## config.mk

```make
export PLATFORM = ihp-sg13g2
export DESIGN_NAME = memory_responder
export DESIGN_NICKNAME = d
export VERILOG_FILES = /design/src/rtl/memory_responder.sv
export SDC_FILE = /design/constraint.sdc
export NUM_CORES = 1
export LEC_CHECK = 0
export BUFFER_PORTS_ARGS = -buffer_cell sg13g2_buf_2
export CAP_MARGIN = 40
export CORE_UTILIZATION = 45
export DETAILED_ROUTE_END_ITERATION = 16
export PLACE_DENSITY = 0.84
export SYNTH_ARGS = -nofsm -noshare
export SYNTH_HDL_FRONTEND = slang
export SYNTH_SLANG_ARGS = --single-unit
export TNS_END_PERCENT = 1
```

## constraint.sdc

```tcl
create_clock -name clock -period 2.5 [get_ports clock]
set_input_delay 0 -clock clock [delete_from_list [all_inputs] [get_ports clock]]
set_output_delay 0 -clock clock [all_outputs]
set_load 0.01 [all_outputs]
```

## src/rtl/memory_responder.sv

```systemverilog
// Far-end data-memory responder: arbitrates store/load requests onto one
// word-wide memory port with wait states, timeout abort and one completion pulse.
module memory_responder #(
  parameter int MEM_ADDRESS_WIDTH = 30,
  parameter int TIMEOUT_CYCLES    = 255
) (
  input  logic                         clock,
  input  logic                         reset,
  input  logic                         address_enable,
  input  logic [31:0]                  address,
  input  logic [31:0]                  data,
  output logic                         data_valid,
  input  logic                         read_enable,
  input  logic [31:0]                  read_address,
  output logic [31:0]                  read_data,
  output logic                         read_valid,
  output logic                         bus_error,
  output logic                         mem_request,
  output logic                         mem_write,
  output logic [MEM_ADDRESS_WIDTH-1:0] mem_address,
  output logic [31:0]                  mem_write_data,
  input  logic [31:0]                  mem_read_data,
  input  logic                         mem_ready
);

  localparam int CW = (TIMEOUT_CYCLES > 0) ? $clog2(TIMEOUT_CYCLES + 1) : 1;

  typedef enum logic [1:0] {IDLE, WRITE, READ, RESPOND} state_e;

  state_e                       state_q, state_d;
  logic [CW-1:0]                cnt_q, cnt_d;
  logic                         req_q, req_d;
  logic                         wr_q, wr_d;
  logic [MEM_ADDRESS_WIDTH-1:0] addr_q, addr_d;
  logic [31:0]                  wdata_q, wdata_d;
  logic [31:0]                  rdata_q, rdata_d;
  logic                         dv_q, dv_d;
  logic                         rv_q, rv_d;
  logic                         berr_q, berr_d;
  logic                         busy, timeout_hit, done;

  assign busy        = (state_q == WRITE) || (state_q == READ);
  assign timeout_hit = (TIMEOUT_CYCLES != 0) && (cnt_q == CW'(TIMEOUT_CYCLES));
  assign done        = busy && (mem_ready || timeout_hit);

  // Byte-offset and out-of-range address bits are intentionally dropped.
  logic unused_addr_bits;
  if (MEM_ADDRESS_WIDTH < 30) begin : g_hi_unused
    assign unused_addr_bits = ^{address[1:0], read_address[1:0],
                                address[31:MEM_ADDRESS_WIDTH+2],
                                read_address[31:MEM_ADDRESS_WIDTH+2]};
  end else begin : g_lo_unused
    assign unused_addr_bits = ^{address[1:0], read_address[1:0]};
  end

  always_ff @(posedge clock) begin
    if (reset) begin
      state_q <= IDLE;
      cnt_q   <= '0;
      req_q   <= 1'b0;
      wr_q    <= 1'b0;
      addr_q  <= '0;
      wdata_q <= '0;
      rdata_q <= '0;
      dv_q    <= 1'b0;
      rv_q    <= 1'b0;
      berr_q  <= 1'b0;
    end else begin
      state_q <= state_d;
      cnt_q   <= cnt_d;
      req_q   <= req_d;
      wr_q    <= wr_d;
      addr_q  <= addr_d;
      wdata_q <= wdata_d;
      rdata_q <= rdata_d;
      dv_q    <= dv_d;
      rv_q    <= rv_d;
      berr_q  <= berr_d;
    end
  end

  always_comb begin
    state_d = state_q;
    case (state_q)
      IDLE: begin
        if (address_enable)   state_d = WRITE;
        else if (read_enable) state_d = READ;
      end
      WRITE, READ: if (done) state_d = RESPOND;
      RESPOND:     state_d = IDLE;
      default:     state_d = IDLE;
    endcase
  end

  // Next values of the registered outputs, so every port comes straight from a flop.
  always_comb begin
    cnt_d   = cnt_q;
    req_d   = req_q;
    wr_d    = wr_q;
    addr_d  = addr_q;
    wdata_d = wdata_q;
    rdata_d = rdata_q;
    dv_d    = 1'b0;
    rv_d    = 1'b0;
    berr_d  = 1'b0;
    case (state_q)
      IDLE: begin
        cnt_d = '0;
        if (address_enable) begin
          req_d   = 1'b1;
          wr_d    = 1'b1;
          addr_d  = address[MEM_ADDRESS_WIDTH+1:2];
          wdata_d = data;
        end else if (read_enable) begin
          req_d  = 1'b1;
          wr_d   = 1'b0;
          addr_d = read_address[MEM_ADDRESS_WIDTH+1:2];
        end
      end
      WRITE, READ: begin
        if (done) begin
          req_d  = 1'b0;
          dv_d   = (state_q == WRITE);
          rv_d   = (state_q == READ);
          berr_d = !mem_ready;
          if (state_q == READ) rdata_d = mem_ready ? mem_read_data : 32'h0;
        end else begin
          cnt_d = cnt_q + CW'(1);
        end
      end
      default: ;
    endcase
  end

  assign mem_request    = req_q;
  assign mem_write      = wr_q;
  assign mem_address    = addr_q;
  assign mem_write_data = wdata_q;
  assign read_data      = rdata_q;
  assign data_valid     = dv_q;
  assign read_valid     = rv_q;
  assign bus_error      = berr_q;

endmodule

```

After elaboration in Yosys (flattened, before gate mapping):

Index checks and enable logic that the tools add are counted.

* $add $sub $neg: 1
* equality and inequality tests: 7
* muxes and demuxes: 15
* bitwise operators: 2
* reductions and logical operators: 15

Operator list (count)
* 30-bit 2-to-1 mux: 2
* 32-bit 2-to-1 mux: 1
* 8-bit case mux with 2 select lines: 1
* 8-bit by 1-bit adder with 8-bit output (second input constant): 1
* 8-bit equality test (second input constant): 1
* 8-bit 2-to-1 mux: 1
* 2-bit AND reduction: 4
* 2-bit 2-to-1 mux: 3
* 2-bit case mux with 3 select lines: 1
* 3-bit AND reduction: 2
* 1-bit 2-to-1 mux: 5
* 2-bit equality test (second input constant): 2
* 2-bit inequality test (second input constant): 2
* 2-bit nonzero test: 2
* 3-bit inequality test (second input constant): 1
* 3-bit OR reduction: 1
* 2-bit by 1-bit equality test with 1-bit output (second input constant): 1
* 2-bit zero test: 1
* 1-bit logical OR: 2
* 1-bit inverter: 2
* 1-bit case mux with 2 select lines: 1
* 2-bit OR reduction: 1
* 1-bit logical AND: 1
* 1-bit zero test: 1

* bits in registers: 109
* output and inout port bits: 99
* word-level logic and storage cells: 50

Logic depth before layout (Yosys ltp):

Gate-level depths: netlist (run 1).

* depth after elaboration: 5
* depth in mapped cells: 7
* depth with buffers taken out: 4

Worst setup path after synthesis (run 1):

OpenSTA, ideal clock, no wires.

* path type: register to register
* from: register cnt_q[0]
* to: register rdata_q[10], in the netlist read_data[10]
* arrival: 917 ps
* data required time: 2381 ps
* setup slack: 1465 ps
* stages on the path, launching flop included: 8
* cells stage by stage: dfrbpq_1 buf_8 and4_1 a21o_2 buf_8 a21oi_2 buf_8 a21o_1

* word-level cells in the longest chain between the ends: 4

RTL lines
* start, declared: RTL line 31 `logic [CW-1:0] cnt_q, cnt_d;`
* start signal, assigned: RTL line 70 `cnt_q <= cnt_d;`
* 8-bit equality test: RTL line 43 `assign timeout_hit = (TIMEOUT_CYCLES != 0) && (cnt_q == CW'(TIMEOUT_CYCLES));`
* 1-bit logical OR: RTL line 44 `assign done = busy && (mem_ready || timeout_hit);`
* 1-bit logical AND: RTL line 44
* 3-bit AND reduction (no source line)
* end signal, assigned: RTL line 75 `rdata_q <= rdata_d;`
* end, declared: RTL line 36 `logic [31:0] rdata_q, rdata_d;`

No other way between the ends.
A chain may end at the register's enable or synchronous reset.

Worst setup path after layout (run 1):

* from: register state_q[0]
* to: register addr_q[27], in the netlist mem_address[27]

* word-level cells in the longest chain between the ends: 2

RTL lines
* start, declared: RTL line 30 `state_e state_q, state_d;`
* start signal, assigned: RTL line 69 `state_q <= state_d;`
* 2-bit zero test: RTL line 106 `case (state_q)`
* 2-bit AND reduction (no source line)
* end signal, assigned: RTL line 73 `addr_q <= addr_d;`
* end, declared: RTL line 34 `logic [MEM_ADDRESS_WIDTH-1:0] addr_q, addr_d;`

No other way between the ends.

==> results of run 1 <==
==> registers in the layout (all words and copies together), names as in the netlist <==
| signal | flops |
|---|---|
| bus_error | 1 |
| read_data | 32 |
| data_valid | 1 |
| read_valid | 1 |
| mem_request | 1 |
| mem_address | 30 |
| cnt_q | 8 |
| mem_write_data | 32 |
| state_q | 2 |
| mem_write | 1 |
==> worst paths after layout <==
check / slack (ns) / from / depth (start not counted) / end
min reg2reg: 0.30 / mem_write_data[7] / 2 / mem_write_data[7]
min: 0.02 / read_address[9] / 4 / mem_address[7]
max reg2reg: 0.96 / state_q[0] / 6 / mem_address[27]
max: 0.96 / state_q[0] / 6 / mem_address[27]
==> worst min-delay path: cells and delay by family <==
| kind | cells | cell delay, ns |
|---|---|---|
| mux | 1 | 0.12 |
| simple gates | 2 | 0.10 |
| buf+inv | 1 | 0.06 |
==> layout make-up <==
type,instances,share of cell area (%)
clock inverter,3,0.112
clock buffer,17,5.16
timing repair buffer,372,27.7
sequential,109,36.8
tie,109,5.44
multi-input combinational,365,24.5
inverter,7,0.312
==> cells by family after synthesis <==
kind of cell / share of synthesized area, %
flops: 56.2
compound gates: 9.94
other cells: 0.0764
mux: 5.92
buf+inv: 6.30
simple gates: 21.6
==> per-stage QoR <==
step | worst slack (ns) | std cells | cell area [µm²] | util (%) | hold WS (ns)
3_5_place_dp | 1.00 | 861 | 12100 | 58.2 | 0.175
2_1_floorplan | 1.46 | 631 | 10300 | - | 0.106
6_report | 0.962 | 982 | 14500 | 69.8 | 0.0162
5_1_grt | 0.823 | 982 | 14500 | 69.8 | 0.00792
3_3_place_gp | 1.02 | 861 | 12100 | 58.2 | 0.171
4_1_cts | 0.996 | 982 | 14500 | 69.8 | 0.000190
==> synthesized netlist by cell type <==
library cell	number
buf_8	13
inv_2	1
nor2b_1	1
a21oi_1	45
a21o_1	33
inv_1	5
nor3_1	38
a221oi_1	1
and4_1	3
buf_2	8
mux2_1	31
nand3_1	6
tiehi	1
a21oi_2	1
or2_1	3
buf_1	16
a22oi_1	1
and3_1	1
and2_1	37
nor4_1	3
inv_4	1
nor2_2	1
buf_4	4
nor3_2	1
nor4_2	4
dfrbpq_1	109
nor2_1	71
nand2b_1	2
o21ai_1	7
nand4_1	2
nand2_1	72
a21o_2	1
==> power breakdown <==
part,total [W],switching (W),internal [W]
combinational,0.000577,0.000281,0.000297
sequential,0.00255,0.0000434,0.00251
clock,0.00146,0.000494,0.000961
==> per-layer routing <==
metal / part of all wire (%) / vias to the layer above / track usage, %
Metal5: 0.054 / - / 0
Metal4: 5.1 / 2 / 0.576
Metal3: 40 / 186 / 15.1
Metal2: 54 / 2449 / 28.5
Metal1: - / 2645 / -
==> out/results.ini, run 1 <==
[run_status]
status=finished with violations
violations=fanout limit

[final_layout]
layout_common_cells=buf_2, dfrbpq_1, tiehi
antenna_cells=0
fillers=890
regArea_um2=5340
nets=1114
final_layout_size_suffix_gt1_share_pct=25.9
area_growth_syn_to_layout_pct=52.9
multi_input_area_um2=3560
final_common_cell=buf_2

[cts]
hold_buffers=101
postCtsSetupBuffers=0
cts_tree=done
cts_sinks=109
clock_path_buffers=2
cts_resized=0
root_buffer=buf_8
cts_buffers=17
clk_pin_slew_ns=0.03
insertion_delay_ns=0.30
htreeDepth=4

[detailed_routing]
vias=5282
remaining_drc_errors=0
dr_wl_metal4_um=1330
drt-total-wl_um=26100
first_pass_iters=5
dr_wl_metal3_um=10600
drtAntennaViolNets=0
avgViaCountPerCell=5.38
wl_metal2_um=14200
wire_per_inst_um=26.6
drt-initial-drc-count=402

[yosys]
synth_area_leaders=dfrbpq_1, mux2_1, nand2_1
synthCells=523
synth.cell_area_um2=9510
synth-seq-cells=109
synth_cell_types=32
yosysSeqAreaShare_pct=56.2
synth_area_leader_cell=dfrbpq_1
ys.warnings.count=1
syn_area_per_cell_um2=18.2
synth_top_area_share_pct=56.2

[worst_setup_path]
cp_max_fo=8
start_kind=register
cp_common_cell=buf_1
timing.critical_path.arrival_ns=1.70
max_stage_delay_ns=0.38
worst-path-buf-inv=2
worstSetupPathType=reg -> reg
path_cells=nor2_2 > nor2b_1 > buf_1 > buf_1 > nor2_1 > nor3_1
critPathTopFamily=simple AND/OR/NAND/NOR gates
cp-end-kind=register
crit_path_top_delay_cell=nor2b_1
required_ns=2.66

[floorplan]
start_util_pct=45.7
io_pins=232
die-area_um2=32500
die_w_um=180
taps=0
rows=38
core_area_um2=20800
die_h_um=180

[placement]
gp_congestion=0.598
dp_hpwl_um=17600
port-buffer-count=227

[timing]
worst_pin_slew_ns=0.379
maxSlewViolCount=0
fanout_violations=1
setup_tns_ns=0
finalSetupViolCount=0
fin_crit_ns=1.54
rsz0062_at_grt=false
timing.fmax_ghz=0.650
skew_ns=0.0138
maxSlewHeadroom_pct=84.9
fin_crit_sh_pct=61.5
hold_viol_final=0

[grt]
grt_pass1_wl_um=39300
antenna_found_initial=0
first_global_vias=5311
grt_max_degree=17
grtUsageTotal_pct=10.6
grt_overflow=0

[run]
cap_violations=0

[power_and_ir_drop]
power_leakage_nw=525
ir_worst_vdd_uv=5430
power_density_nw_per_um2=316
power.total_w=0.00459

[hold_path]
hold_class=in -> reg

Note: power is estimated with default switching activity, not from simulation.
==> run 2: changes to the inputs <==
ABC_AREA = 1   (was unset)
CORE_UTILIZATION = 44   (was 45)
PLACE_DENSITY = 0.87   (was 0.84)
clock period = 1.4 ns   (was 2.5 ns; I/O delays follow)
==> run 2 against run 1 <==
  * The run still ends with fanout limit unresolved
  * Clock power up 78%
  * Clock skew down 0.0071 ns
  * Die area down 4.3%
  * Maximum frequency up 25%
  * Final cell count up 3.7%
  * Synthesized cell count down 1.3%
  * Worst hold slack better by 0.0025 ns
  * Critical endpoint is now read_data[3]
  * Largest cell class unchanged
  * Largest power group unchanged
==> out/results.ini, run 2 <==
[run_status]
status=finished with violations  ; unchanged
violations=fanout limit  ; unchanged

[yosys]
ys.warnings.count=1  ; unchanged
synth_top_area_share_pct=60.7  ; was 56.2%
synth_ff_type=dfrbpq_1  ; unchanged
synth_common_cells=dfrbpq_1, a21oi_1, o21ai_1  ; was dfrbpq_1, nand2_1, nor2_1
synth_area_leader_cell=dfrbpq_1  ; unchanged
synth_area_leaders=dfrbpq_1, a21oi_1, o21ai_1  ; was dfrbpq_1, mux2_1, nand2_1
synthCells=516  ; was 523
syn_area_per_cell_um2=17.1  ; was 18.2 µm²
synth_cell_types=17  ; was 32
synth-seq-cells=109  ; unchanged
yosysMostFrequentCell=dfrbpq_1  ; unchanged
synth.cell_area_um2=8800  ; was 9510 µm²
yosysSeqAreaShare_pct=60.7  ; was 56.2%

[grt]
grt_overflow=0  ; unchanged
grt_pass1_wl_um=39200  ; was 39300 µm
antenna_found_initial=0  ; unchanged
grtUsageTotal_pct=11.2  ; was 10.6%
first_global_vias=5450  ; was 5311
grt_max_degree=17  ; unchanged

[detailed_routing]
remaining_drc_errors=0  ; unchanged
avgViaCountPerCell=5.34  ; was 5.38
vias=5435  ; was 5282
drt-initial-drc-count=352  ; was 402
wire_per_inst_um=25.6  ; was 26.6 µm
drtAntennaViolNets=0  ; unchanged
first_pass_iters=5  ; unchanged
drt-total-wl_um=26100  ; about the same

[worst_setup_path]
worstSetupPathType=reg -> reg  ; unchanged
cp_max_fo=8  ; unchanged
required_ns=1.57  ; was 2.66 ns
timing.critical_path.arrival_ns=1.41  ; was 1.70 ns
start_kind=register  ; unchanged
cp-end-kind=register  ; unchanged

[floorplan]
io_pins=232  ; unchanged
die_w_um=176  ; was 180 µm
die-area_um2=31100  ; was 32500 µm²
die_h_um=176  ; was 180 µm
taps=0  ; unchanged
rows=37  ; was 38
core_area_um2=19700  ; was 20800 µm²
start_util_pct=44.6  ; was 45.7%

[timing]
fin_crit_sh_pct=88.0  ; was 61.5%
maxSlewViolCount=0  ; unchanged
skew_ns=0.00664  ; was 0.0138 ns
finalSetupViolCount=0  ; unchanged
worst_pin_slew_ns=0.233  ; was 0.379 ns
rsz0062_at_grt=false  ; unchanged
fin_crit_ns=1.23  ; was 1.54 ns
timing.fmax_ghz=0.812  ; was 0.650 GHz
setup_tns_ns=0  ; unchanged
fanout_violations=1  ; unchanged
hold_viol_final=0  ; unchanged
maxSlewHeadroom_pct=90.7  ; was 84.9%

[cts]
cts_resized=0  ; unchanged
clock_path_buffers=2  ; unchanged
cts_sinks=109  ; unchanged
clk_pin_slew_ns=0.03  ; about the same
cts_buffers=17  ; unchanged
root_buffer=buf_8  ; unchanged
htreeDepth=4  ; unchanged
cts_tree=done  ; unchanged
insertion_delay_ns=0.29  ; was 0.30 ns

[power_and_ir_drop]
ir_worst_vdd_uv=7520  ; was 5430 µV
power_leakage_nw=456  ; was 525 nW
power_density_nw_per_um2=613  ; was 316 nW/µm²

[placement]
dp_hpwl_um=17000  ; was 17600 µm
dpl_cell_area_um2=11800  ; was 12100 µm²
gp_congestion=0.593  ; was 0.598
port-buffer-count=227  ; unchanged

[final_layout]
layout_common_cells=buf_2, dlygate4sd3_1, dfrbpq_1, tiehi, a21oi_1  ; was buf_2, dfrbpq_1, tiehi
final_common_cell=buf_2  ; unchanged
fillers=817  ; was 890
final_layout_size_suffix_gt1_share_pct=25.4  ; was 25.9%
antenna_cells=0  ; unchanged
area_growth_syn_to_layout_pct=66.1  ; was 52.9%
design_area_um2=14600  ; was 14500 µm²
nets=1150  ; was 1114
utilization_pct=74.1  ; was 69.8%

[run]
cap_violations=0  ; unchanged

[hold_path]
hold_class=in -> reg  ; unchanged

[run 2: kinds of logic after synthesis]
family,count (synthesis),synth area share (%)
AOI/OAI and AO/OA,205,21.8
and+or+nand+nor,118,10.9
DFF,109,60.7
buffers and inverters,83,6.52
other,1,0.0825
[run 2: worst max-delay path, stage by stage (launching register included)]
cell,delay (ns)
dfrbpq_1,0.21
nand2_2,0.08
nor3_2,0.09
nand3_1,0.12
nand2_2,0.08
nand2_2,0.16
buf_1,0.19
a22oi_1,0.14
nor2_1,0.05
[run 2: what timing repair did]
action / in CTS / in global routing
endpoints found under the hold margin: 95 / 0
hold buffers: 126 / 0
setup buffers: 0 / 0
[run 2: per-stage QoR]
stage | std cells | worst slack [ns] | hold slack (ns) | power (W)
floorplan | 624 | 0.325 | 0.0587 | 0.00547
global placement | 872 | 0.245 | 0.143 | 0.00605
detailed placement | 872 | 0.204 | 0.143 | 0.00610
CTS | 1018 | 0.177 | 0.00790 | 0.00893
global route | 1018 | 0.0667 | 0.0138 | 0.00927
finish | 1018 | 0.168 | 0.0187 | 0.00896
[run 2: path summary, 6_finish.rpt]
check,start,end,slack [ns],cells after the start
min,read_enable,mem_write,0.02,4
max reg2reg,cnt_q[1],read_data[3],0.17,8
min reg2reg,mem_write_data[31],mem_write_data[31],0.29,2
max,cnt_q[1],read_data[3],0.17,8
[run 2: routing by layer]
| layer | vias up | track usage [%] | routed length (µm) |
|---|---|---|---|
| Metal1 | 2733 | - | - |
| Metal2 | 2473 | 31.0 | 14500 |
| Metal3 | 229 | 15.0 | 9980 |
| Metal4 | 0 | 0.843 | 1590 |
| Metal5 | - | 0 | 0 |
[run 2: area by class of cell]
type | instances | area (µm²) | share of cell area [%]
sequential | 109 | 5340 | 36.5
inverter | 46 | 250 | 1.71
clock buffer | 17 | 749 | 5.12
tie | 109 | 791 | 5.41
timing repair buffer | 411 | 4590 | 31.4
multi-input combinational | 323 | 2880 | 19.7
clock inverter | 3 | 16.3 | 0.112
[run 2: power breakdown]
group	switching [W]	total (W)	internal, W
registers	0.000140	0.00486	0.00472
clock network	0.000881	0.00260	0.00172
logic	0.000776	0.00150	0.000726
total	0.00180	0.00896	0.00716
==> run 3: changes to the inputs <==
BUFFER_PORTS_ARGS = unset   (was -buffer_cell sg13g2_buf_2)
CORE_UTILIZATION = 45   (was 44)
DONT_BUFFER_PORTS = 1   (was unset)
PLACE_DENSITY = 0.74   (was 0.87)
==> run 3 against run 2 <==
  * Largest power group unchanged
  * Sequential power grew 3%
  * Register-to-register slack worse by 0.08 ns
  * Clock skew increased by 0.0020 ns
  * Largest cell class unchanged
  * The run still ends with fanout limit unresolved
  * Highest routed layer is now Metal5
==> out/results.ini, run 3 (same netlist as run 2, synthesis figures left out) <==
[detailed_routing]
highest_layer=Metal5  ; was Metal4
vias=4531  ; was 5435
drt-initial-drc-count=204  ; was 352
dr_wl_metal3_um=9000  ; was 9980 µm
wl_metal2_um=12700  ; was 14500 µm
drtAntennaViolNets=0  ; unchanged
dr_wl_metal4_um=1090  ; was 1590 µm
wire_per_inst_um=28.8  ; was 25.6 µm
avgViaCountPerCell=5.71  ; was 5.34
remaining_drc_errors=0  ; unchanged
first_pass_iters=4  ; was 5
drt-total-wl_um=22800  ; was 26100 µm

[power_and_ir_drop]
ir_worst_vdd_uv=10200  ; was 7520 µV
p_sw_share_pct=19.3  ; was 20.1%
p_sw_w=0.00166  ; was 0.00180 W
pwr-share-seq_pct=58.2  ; was 54.2%
power_density_nw_per_um2=679  ; was 613 nW/µm²
power_leakage_nw=496  ; was 456 nW
clkPwrFrac_pct=29.9  ; was 29.0%
power.total_w=0.00861  ; was 0.00896 W
internal_power_w=0.00694  ; was 0.00716 W
pwr-share-comb_pct=11.9  ; was 16.8%

[run]
cap_violations=0  ; unchanged

[timing]
maxSlewViolCount=0  ; unchanged
skew_ns=0.00869  ; was 0.00664 ns
maxSlewHeadroom_pct=85.4  ; was 90.7%
rsz0062_at_grt=true  ; was false
setup_tns_ns=0  ; unchanged
fanout_violations=1  ; unchanged
timing.fmax_ghz=0.764  ; was 0.812 GHz
hold_viol_final=0  ; unchanged
fin_crit_ns=1.31  ; was 1.23 ns
finalSetupViolCount=0  ; unchanged
holdWs_ns=0.00854  ; was 0.0187 ns
fin_crit_sh_pct=93.5  ; was 88.0%
worst_pin_slew_ns=0.366  ; was 0.233 ns

[placement]
gp_congestion=0.611  ; was 0.593
dp_hpwl_um=14900  ; was 17000 µm
placedCellCount=629  ; was 872
port-buffer-count=0  ; was 227

[worst_setup_path]
critical_path.reg2reg.endpoint=data_valid  ; was read_data[3]
worst-r2r-cell-count=7  ; was 8
cp-end-kind=register  ; unchanged
endpoint=data_valid  ; was read_data[3]
required_ns=1.58  ; was 1.57 ns
cp_max_fo=6  ; was 8
start_kind=register  ; unchanged
crit_path_start=state_q[1]  ; was cnt_q[1]
timing.critical_path.arrival_ns=1.49  ; was 1.41 ns
worstSetupPathType=reg -> reg  ; unchanged
r2r_start=state_q[1]  ; was cnt_q[1]
r2r_setup_slack_ns=0.09  ; was 0.17 ns

[cts]
clk_pin_slew_ns=0.03  ; about the same
insertion_delay_ns=0.30  ; was 0.29 ns
cts_buffers=17  ; unchanged
root_buffer=buf_8  ; unchanged
htreeDepth=4  ; unchanged
cts_tree=done  ; unchanged
cts_sinks=109  ; unchanged
clock_path_buffers=2  ; unchanged

[grt]
grt_overflow=0  ; unchanged
grt_pass1_wl_um=33400  ; was 39200 µm
grt_max_degree=63  ; was 17
grtUsageTotal_pct=9.84  ; was 11.2%
first_global_vias=4380  ; was 5450
antenna_found_initial=0  ; unchanged

[hold_path]
worstHoldPathCells=4  ; unchanged
hold_class=in -> reg  ; unchanged

[floorplan]
rows=36  ; was 37
io_pins=232  ; unchanged
start_util_pct=46.5  ; was 44.6%
die-area_um2=30600  ; was 31100 µm²
die_h_um=175  ; was 176 µm
die_w_um=175  ; was 176 µm
taps=0  ; unchanged
core_area_um2=18900  ; was 19700 µm²

[run_status]
status=finished with violations  ; unchanged
violations=fanout limit  ; unchanged

[final_layout]
stdcell_count=793  ; was 1018
layout_common_cells=dlygate4sd3_1, tiehi, dfrbpq_1  ; was buf_2, dlygate4sd3_1, dfrbpq_1, tiehi, a21oi_1
final_common_cell=dlygate4sd3_1  ; was buf_2
antenna_cells=0  ; unchanged
area_growth_syn_to_layout_pct=44.1  ; was 66.1%
final_layout_size_suffix_gt1_share_pct=4.67  ; was 25.4%
nets=925  ; was 1150

-- run 3: cell count changes in the layout (fill, tap and decap cells not counted) --
cell,delta
buf_2,-226
dlygate4sd3_1,+8
buf_1,-7
buf_4,-2
buf_8,+2
dfrbpq_1,-2
dfrbpq_2,+2
nand2_1,-1
nand2_2,+1
nor2_1,-1
nor2_2,+1
-- run 3: layer usage --
| metal | track usage [%] | up-vias |
|---|---|---|
| Metal5 | 0 | - |
| Metal4 | 0.443 | 2 |
| Metal3 | 13.4 | 173 |
| Metal2 | 27.2 | 2071 |
| Metal1 | - | 2285 |
-- run 3: power groups by stage --
stage,registers (W),logic [W],clock network (W)
after floorplan,0.00494,0.000536,0
after global placement,0.00504,0.000662,0
after detailed placement,0.00505,0.000691,0
after CTS,0.00501,0.000961,0.00263
after global routing,0.00504,0.00113,0.00274
final,0.00501,0.00103,0.00257
-- run 3: final cells by class --
class                           count  area [µm²]
Fill cell                         871        6260
Timing Repair Buffer              186        2640
Clock inverter                      3        16.3
Sequential cell                   109        5340
Multi-Input combinational cell    323        2890
Inverter                           46         250
Tie cell                          109         791
Clock buffer                       17         749
-- run 3: worst min-delay path by stage --
stage                startpoint         endpoint  slack (ns)
2_1_floorplan         mem_ready        bus_error        0.06
3_3_place_gp          mem_ready        bus_error        0.07
3_5_place_dp          mem_ready        bus_error        0.08
4_1_cts        mem_read_data[2]     read_data[2]       -0.17
5_1_grt               mem_ready         cnt_q[2]        0.04
6_report                  reset  mem_address[21]       0.009
-- run 3: worst max-delay path, cell delays in order (launching register included) --
cell,delay (ns)
dfrbpq_1,0.22
inv_1,0.06
nor2_1,0.10
inv_1,0.06
nand2_1,0.11
nand2_2,0.13
nor3_1,0.12
dlygate4sd3_1,0.40
-- run 3: stage by stage --
step	area, µm²	setup WS, ns	util [%]
floorplan	9590	0.325	-
global placement	9640	0.208	50.9
detailed placement	9640	0.180	50.9
CTS	12500	0.0534	66.2
global route	12700	-0.00351	66.9
finish	12700	0.0915	66.9
-- run 3: timing repair --
| item | in CTS | in global routing |
|---|---|---|
| setup endpoints to repair | 0 | 5 |
| hold buffers | 131 | 3 |
| gates resized for setup | 0 | 4 |
| setup buffers | 0 | 4 |
| hold endpoints to repair | 109 | 3 |
